`src/rtl/spectrum_peak_search.sv`:
```
// Per-frame peak search over a bin window of the FFT magnitude stream.
// Tracks the largest in-window magnitude, its bin and both neighbour
// magnitudes, and publishes one result per complete, in-order frame.
module spectrum_peak_search #(
  parameter int ADDR_W    = 13,
  parameter int MAG_W     = 16,
  parameter int FRAME_LEN = 8192,
  parameter int BIN_LO    = 1,
  parameter int BIN_HI    = 4095
) (
  input  logic              clk,
  input  logic              rst_n,
  input  logic [MAG_W-1:0]  mag_in,
  input  logic [ADDR_W-1:0] mag_addr_in,
  input  logic              mag_valid_in,
  input  logic              enable,
  output logic [MAG_W-1:0]  peak_mag,
  output logic [ADDR_W-1:0] peak_bin,
  output logic [MAG_W-1:0]  peak_left,
  output logic [MAG_W-1:0]  peak_right,
  output logic              result_valid,
  output logic [15:0]       frame_cnt,
  output logic              sync_err
);

  localparam logic [ADDR_W-1:0] L_BIN_LO = ADDR_W'(BIN_LO);
  localparam logic [ADDR_W-1:0] L_BIN_HI = ADDR_W'(BIN_HI);
  localparam logic [ADDR_W-1:0] L_LAST   = ADDR_W'(FRAME_LEN - 1);

  typedef enum logic {SEEK, RUN} state_t;

  state_t            r_state, w_state_nxt;
  logic [ADDR_W-1:0] r_exp_addr, w_exp_nxt;
  logic [MAG_W-1:0]  r_max, w_max_nxt;
  logic [ADDR_W-1:0] r_bin, w_bin_nxt;
  logic [MAG_W-1:0]  r_prev, w_prev_nxt;
  logic [MAG_W-1:0]  r_left, w_left_nxt;
  logic [MAG_W-1:0]  r_right, w_right_nxt;
  logic              r_pend, w_pend_nxt;

  logic [MAG_W-1:0]  r_peak_mag, r_peak_left, r_peak_right;
  logic [ADDR_W-1:0] r_peak_bin;
  logic              r_result_valid, r_sync_err;
  logic [15:0]       r_frame_cnt;

  logic w_in_order, w_disc, w_start, w_take, w_last, w_in_win;

  // Classify the incoming sample against the frame tracking state.
  always_comb begin
    w_in_order = (r_state == RUN) && mag_valid_in && (mag_addr_in == r_exp_addr);
    w_disc     = (r_state == RUN) && mag_valid_in && (mag_addr_in != r_exp_addr);
    // A frame starts from SEEK, or straight out of a discontinuity whose
    // offending sample is itself a valid bin-0 start.
    w_start    = mag_valid_in && enable && (mag_addr_in == '0) &&
                 ((r_state == SEEK) || w_disc);
    w_take     = w_in_order || w_start;
    w_last     = w_take && (mag_addr_in == L_LAST);
    w_in_win   = (mag_addr_in >= L_BIN_LO) && (mag_addr_in <= L_BIN_HI);
  end

  // Next values of the running search: frame-start clear, right-neighbour
  // completion, then new-max capture (which may re-arm on the same sample).
  always_comb begin
    // NOTE: every output of this block gets a default first so no path
    // leaves a variable unassigned, which would otherwise infer a latch.
    w_exp_nxt   = r_exp_addr;
    w_max_nxt   = r_max;
    w_bin_nxt   = r_bin;
    w_prev_nxt  = r_prev;
    w_left_nxt  = r_left;
    w_right_nxt = r_right;
    w_pend_nxt  = r_pend;
    if (w_start) begin
      w_max_nxt   = '0;
      w_bin_nxt   = L_BIN_LO;
      w_prev_nxt  = '0;
      w_left_nxt  = '0;
      w_right_nxt = '0;
      w_pend_nxt  = 1'b0;
    end
    if (w_take) begin
      if (w_pend_nxt) begin
        w_right_nxt = mag_in;
        w_pend_nxt  = 1'b0;
      end
      // Strictly greater: ties keep the lowest bin.
      if (w_in_win && (mag_in > w_max_nxt)) begin
        w_max_nxt   = mag_in;
        w_bin_nxt   = mag_addr_in;
        w_left_nxt  = w_prev_nxt;
        w_right_nxt = '0;
        w_pend_nxt  = 1'b1;
      end
      w_prev_nxt = mag_in;
      w_exp_nxt  = mag_addr_in + ADDR_W'(1);
    end
  end

  // Next-state logic for frame tracking.
  always_comb begin
    w_state_nxt = r_state;
    case (r_state)
      SEEK: if (w_start) w_state_nxt = RUN;
      RUN: begin
        if (w_last)                 w_state_nxt = SEEK;
        else if (w_disc && !w_start) w_state_nxt = SEEK;
      end
      default: w_state_nxt = SEEK;
    endcase
  end

  // State register.
  always_ff @(posedge clk or negedge rst_n) begin
    // NOTE: sequential state uses non-blocking assignments so every register
    // samples pre-edge values regardless of block evaluation order.
    if (!rst_n) r_state <= SEEK;
    else        r_state <= w_state_nxt;
  end

  // Running search registers.
  always_ff @(posedge clk or negedge rst_n) begin
    if (!rst_n) begin
      r_exp_addr <= '0;
      r_max      <= '0;
      r_bin      <= '0;
      r_prev     <= '0;
      r_left     <= '0;
      r_right    <= '0;
      r_pend     <= 1'b0;
    end else begin
      r_exp_addr <= w_exp_nxt;
      r_max      <= w_max_nxt;
      r_bin      <= w_bin_nxt;
      r_prev     <= w_prev_nxt;
      r_left     <= w_left_nxt;
      r_right    <= w_right_nxt;
      r_pend     <= w_pend_nxt;
    end
  end

  // Result publication, one cycle after the last bin, and error pulse.
  always_ff @(posedge clk or negedge rst_n) begin
    if (!rst_n) begin
      r_peak_mag     <= '0;
      r_peak_bin     <= '0;
      r_peak_left    <= '0;
      r_peak_right   <= '0;
      r_result_valid <= 1'b0;
      r_frame_cnt    <= '0;
      r_sync_err     <= 1'b0;
    end else begin
      r_result_valid <= w_last;
      r_sync_err     <= w_disc;
      if (w_last) begin
        r_peak_mag   <= w_max_nxt;
        r_peak_bin   <= w_bin_nxt;
        r_peak_left  <= w_left_nxt;
        r_peak_right <= w_right_nxt;
        r_frame_cnt  <= r_frame_cnt + 16'd1;
      end
    end
  end

  assign peak_mag     = r_peak_mag;
  assign peak_bin     = r_peak_bin;
  assign peak_left    = r_peak_left;
  assign peak_right   = r_peak_right;
  assign result_valid = r_result_valid;
  assign frame_cnt    = r_frame_cnt;
  assign sync_err     = r_sync_err;

endmodule

```
`config.mk`:
```
export PLATFORM = ihp-sg13g2
export DESIGN_NAME = spectrum_peak_search
export DESIGN_NICKNAME = d
export VERILOG_FILES = /design/src/rtl/spectrum_peak_search.sv
export SDC_FILE = /design/constraint.sdc
export NUM_CORES = 1
export LEC_CHECK = 0
export BUFFER_PORTS_ARGS = -buffer_cell sg13g2_buf_2
export CAP_MARGIN = 20
export CORE_MARGIN = 20
export CORE_UTILIZATION = 62
export DETAILED_ROUTE_END_ITERATION = 8
export HOLD_SLACK_MARGIN = 0.1
export PLACE_DENSITY = 0.83
export SKIP_CTS_REPAIR_TIMING = 1
export SYNTH_ARGS = -nofsm -noshare
export SYNTH_HDL_FRONTEND = slang
export SYNTH_SLANG_ARGS = --single-unit
```
`constraint.sdc`:
```
create_clock -name clk -period 5.21 [get_ports clk]
set_clock_uncertainty 0.2 [all_clocks]
set_input_delay 0.521 -clock clk [delete_from_list [all_inputs] [get_ports clk]]
set_output_delay 0.521 -clock clk [all_outputs]
set_load 0.005 [all_outputs]
```
-- After elaboration in Yosys (flattened, before gate mapping)
Cells that the tools add are included.
- equal/unequal tests: 3
- mux-type cells: 22
- magnitude comparators: 3
- bitwise operators: 1
- reductions and logical operators: 14
- add/subtract/negate cells: 2
- operator list (operator ; number):
    16-bit two-way mux ; 12
    13-bit two-way mux ; 3
    16-bit by 1-bit adder with 16-bit output (second input constant) ; 1
    16-bit > comparator ; 1
    13-bit by 1-bit adder with 13-bit output (second input constant) ; 1
    13-bit == test ; 1
    13-bit == test (second input constant) ; 1
    13-bit by 1-bit >= comparator with 1-bit output (second input constant) ; 1
    13-bit by 12-bit less-or-equal comparator with 1-bit output (second input constant) ; 1
    13-bit logical NOT ; 1
    13-bit != test ; 1
    1-bit logical AND ; 10
    1-bit two-way mux ; 6
    1-bit logical OR ; 2
    1-bit case mux with 2 select lines ; 1
    1-bit logical NOT ; 1
    1-bit NOT ; 1
- input port bits: 33
- output and inout port bits: 79
- flip-flop bits (word level): 171

-- Longest topological paths before layout
- word-level depth: 9
- mapped depth: 14
- depth with buffers taken out: 9

-- Least setup slack after synthesis
No wires, ideal clock.
- path kind: input to register
- from: in mag_addr_in[12]
- to: reg r_bin[10]
- setup time: 0.119 ns
- data arrival time: 2.170 ns
- setup slack: 2.721 ns
- buffers on the path: 5
- stages: 14
- cells stage by stage: buf_4 -> xnor2_1 -> nand4_1 -> or4_1 -> buf_4 -> a221oi_1 -> or2_1 -> and2_1 -> a221oi_1 -> buf_2 -> or3_1 -> buf_4 -> buf_8 -> a21o_1
- word-level cells in the longest chain between the ends: 9
- elaborated cells on any way between the ends: 18
- those cells by class: 3 x order compare; 2 x eq/ne; 4 x mux; 9 x reduce/logical
- ends and longest elaborated chain (what ; line ; source):
    from (decl) ; 14 ; input logic [ADDR_W-1:0] mag_addr_in,
    13-bit != test ; 51 ; w_disc = (r_state == RUN) && mag_valid_in && (mag_addr_in != r_exp_addr);
    1-bit logical AND ; 51 ;
    1-bit logical OR ; 55 ; ((r_state == SEEK) || w_disc);
    1-bit logical AND ; 54 ; w_start = mag_valid_in && enable && (mag_addr_in == '0) &&
    16-bit two-way mux ; 73 ; if (w_start) begin
    16-bit > comparator ; 87 ; if (w_in_win && (mag_in > w_max_nxt)) begin
    1-bit logical AND ; 87 ;
    13-bit two-way mux ; 87 ;
    13-bit two-way mux (*) ; 81 ; if (w_take) begin
    net w_bin_nxt[10] ; 35 ; logic [ADDR_W-1:0] r_bin, w_bin_nxt;
    to (signal assigned) ; 133 ; r_bin <= w_bin_nxt;
    to (decl) ; 35 ;
The timed path passes the listed nets; every way through them passes the cells marked *.
A chain may end at the register's enable or synchronous reset.

-- Final worst setup path
- from: in mag_addr_in[1]
- to: reg r_bin[5]
The elaborated chain is that of the path after synthesis.

==> impl_summary.log <==
INFO  metric final_hold_viol_count = 0
INFO  metric synth-compound-area-share = 11.8%
INFO  metric finalPower = 3.19 mW
INFO  metric filler_cell_count = 951
INFO  metric worstPathMaxFanout = 8
INFO  metric cp.arrival = 3200 ps
INFO  metric synth_warnings = 1
INFO  metric violations = max-fanout violations
INFO  metric synth_simple_gate_area_share = 17.9%
INFO  metric groute.usage.overall = 9.87%
INFO  metric grt_util_metal2 = 25.2%
INFO  metric die-area = 38600 µm²
INFO  metric max_slew.worst_pin.slew = 494 ps
INFO  metric grt.overflow.total = 0
INFO  metric synthesis.area = 15200 µm²
INFO  metric syn_inst = 848
INFO  metric synth.most_common_cell = sg13g2_dfrbpq_1
INFO  metric path_class = in2reg
INFO  metric fraction_of_the_yosys_area_taken_by_sequential_cells = 55.2%
INFO  metric clk_root_buf = sg13g2_buf_8
INFO  metric worstHoldPathCells = 2
INFO  metric timing_max_transition_violations_final = 0
INFO  metric first_pass_grt_wire_length = 44700 µm
INFO  metric tritoncts = built
INFO  metric cp_cell_sequence = buf_2 -> nor4_1 -> nand4_1 -> nor2_1 -> a221oi_1 -> or2_1 -> and2_1 -> a221oi_1 -> or3_1 -> buf_1 -> buf_1 -> a21o_1
INFO  metric unrepaired_setup_endpoints_after_global_routing = false
INFO  metric worstSetupEndpointType = register
INFO  metric cts.reportedPaths.clkPinSlew = 30 ps
INFO  metric detail_route.wirelength = 28700 µm
INFO  metric detailed_place_hpwl = 21600 µm
INFO  metric place.port_buffers = 111
INFO  metric worst-endpoint-required = 5270 ps
INFO  metric cp_max_stage_cell = sg13g2_nand4_1
INFO  metric grt_max_degree = 17
INFO  metric postRouteAntennaNets = 0
INFO  metric drc_errors = 0
INFO  metric cell_types_with_the_highest_counts_after_synthesis = sg13g2_dfrbpq_1, sg13g2_o21ai_1, sg13g2_nand2_1
INFO  metric holdCritPathClass = reg2reg
INFO  metric grt_busiest_layer = Metal2
INFO  metric clock_net_sink_count = 171
INFO  metric growth_of_design_area_from_synthesis_to_finish = 17.9%
INFO  metric route.detailed.wl_per_inst = 27.4 µm
INFO  metric grtUsagemetal4 = 0.240%
INFO  metric syn_avg_cell_area = 17.9 µm²
INFO  metric post_synth_num_cell_types = 32
INFO  metric synth.area.mux_share = 4.66%
INFO  metric post-route-min-period = 3150 ps
INFO  metric cts-root-to-sink-buffers = 3
INFO  metric worst_ir_drop_vdd = 0.00203 V
INFO  metric pwr_density = 179 nW/µm²
INFO  metric max_stage_delay_on_crit_path = 480 ps
INFO  metric cap_viol_max_count = 0
INFO  metric timing.slew.headroom = 80.3%
INFO  metric cts.htree.levels = 5
INFO  metric critPathLaunchType = input pin
INFO  metric route.vias.total = 6760
INFO  metric floorplan.die.width = 196 µm
INFO  metric detail_route.first_pass.iterations = 4
INFO  metric setup_total_negative_slack = 0 ps
INFO  metric grt_pass1_vias = 6781
INFO  metric diodes = 0
INFO  metric tap_cells = 0
INFO  metric pin_count = 112
INFO  metric fanout_violations = 1
INFO  metric synth_top_area_share = 55.2%
INFO  metric timing.fmax = 318 MHz
INFO  metric netlist.top_cell.by_area = sg13g2_dfrbpq_1
INFO  metric dr.first_iter.drc_count = 303
INFO  metric post_synth_xor_area_fraction = 4.21%
INFO  metric synth_comb_area_leader = simple AND/OR/NAND/NOR gates
INFO  metric power.leakage = 491 nW
INFO  metric fp.coreArea = 23600 µm²
INFO  metric postSynthRegisterBits = 171
INFO  metric ys_dominant_reg_cell = sg13g2_dfrbpq_1
INFO  metric setup-violations-final = 0
INFO  metric routabilityCongestion = 0.530
INFO  metric grt_antenna_before_repair = 0
INFO  metric grtUsagemetal3 = 15.2%
INFO  metric initial_core_util = 64.4%
INFO  metric timing.final.crit_share = 60.4%
INFO  metric floorplan.rows = 40
INFO  metric r2r_cells = 12
INFO  metric avgViaCountPerCell = 6.44
INFO  metric tritoncts.num_buffers = 49
INFO  metric final_layout_size_suffix_gt1_share = 15.8%
INFO  metric syn_nets = 881
INFO  metric post_synth_main_area_contributors = sg13g2_dfrbpq_1, sg13g2_o21ai_1, sg13g2_mux2_1, sg13g2_nand2_1, sg13g2_a21o_1
INFO  metric run_status = finished with violations
INFO  metric worst_skew_pair.late_latency = 380 ps
INFO  metric die_h = 196 µm
INFO  metric finalNetCount = 1074
## flip-flops by register name, indices dropped and copies added, names as in the netlist, 16 cells and up
signal      flops
frame_cnt      16
peak_left      16
peak_mag       16
peak_right     16
r_left         16
r_max          16
r_prev         16
r_right        16
## worst max-delay path, delay by kind of cell
family	cells	cell delay, ps
compound gates	3	610
buf+inv	3	510
simple gates	6	1550
## stage by stage
stage          worst slack [ps]  hold slack [ps]  instances  cell area, µm²  utilization [%]
6_report                   2060             78.3       1050           17900             75.9
5_1_grt                    1810              100       1050           17900             75.9
4_1_cts                    2130             79.0       1042           17800             75.3
3_5_place_dp               1740             67.5        982           16200             68.7
3_3_place_gp               1900             67.5        982           16200             68.7
2_1_floorplan              2720             54.1        848           15200                -
## layout make-up
class | count | area [µm²] | area share [%]
Clock inverter | 11 | 59.9 | 0.335
Sequential cell | 171 | 8380 | 46.8
Timing Repair Buffer | 210 | 1800 | 10.0
Clock buffer | 49 | 1500 | 8.41
Inverter | 54 | 294 | 1.64
Multi-Input combinational cell | 555 | 5860 | 32.7
## where the power goes
group	internal, mW	total, mW	switching (mW)
registers	1.77	1.77	0.000113
logic	0.0199	0.0713	0.0512
clock network	0.917	1.35	0.431
total	2.71	3.19	0.482
## placed cells by master (no fill, tap or decap), types with 33 or more instances in the layout
cell	n
sg13g2_dfrbpq_1	171
sg13g2_buf_2	111
sg13g2_o21ai_1	100
sg13g2_nand2_1	93
sg13g2_buf_1	91
sg13g2_inv_1	65
sg13g2_nor4_1	52
sg13g2_a21o_1	48
sg13g2_xnor2_1	39
sg13g2_mux2_1	39
sg13g2_nand3_1	38
sg13g2_buf_8	33
## cells by family (layout without fill, tap and decap cells)
family / after synthesis / after routing
compound gates: 174 / 174
buf+inv: 122 / 324
xor+xnor: 44 / 44
mux: 39 / 39
flops: 171 / 171
simple gates: 298 / 298
## layer usage
metal	wire length [µm]	up-vias
Metal5	0	-
Metal4	1020	0
Metal3	12300	191
Metal2	15400	3113
Metal1	-	3456
## path summary, 6_finish.rpt
kind	to	slack, ps	startpoint
max in group asynchronous	peak_left[1]	3540	rst_n
worst max-delay path	r_bin[5]	2060	mag_addr_in[1]
min in group asynchronous	frame_cnt[12]	150	rst_n
worst max register to register	r_bin[5]	2300	r_exp_addr[1]
worst min register to register	peak_right[2]	80	peak_right[2]
worst min-delay path	peak_right[2]	80	peak_right[2]
No activity file was read; power rests on OpenSTA's default activity.
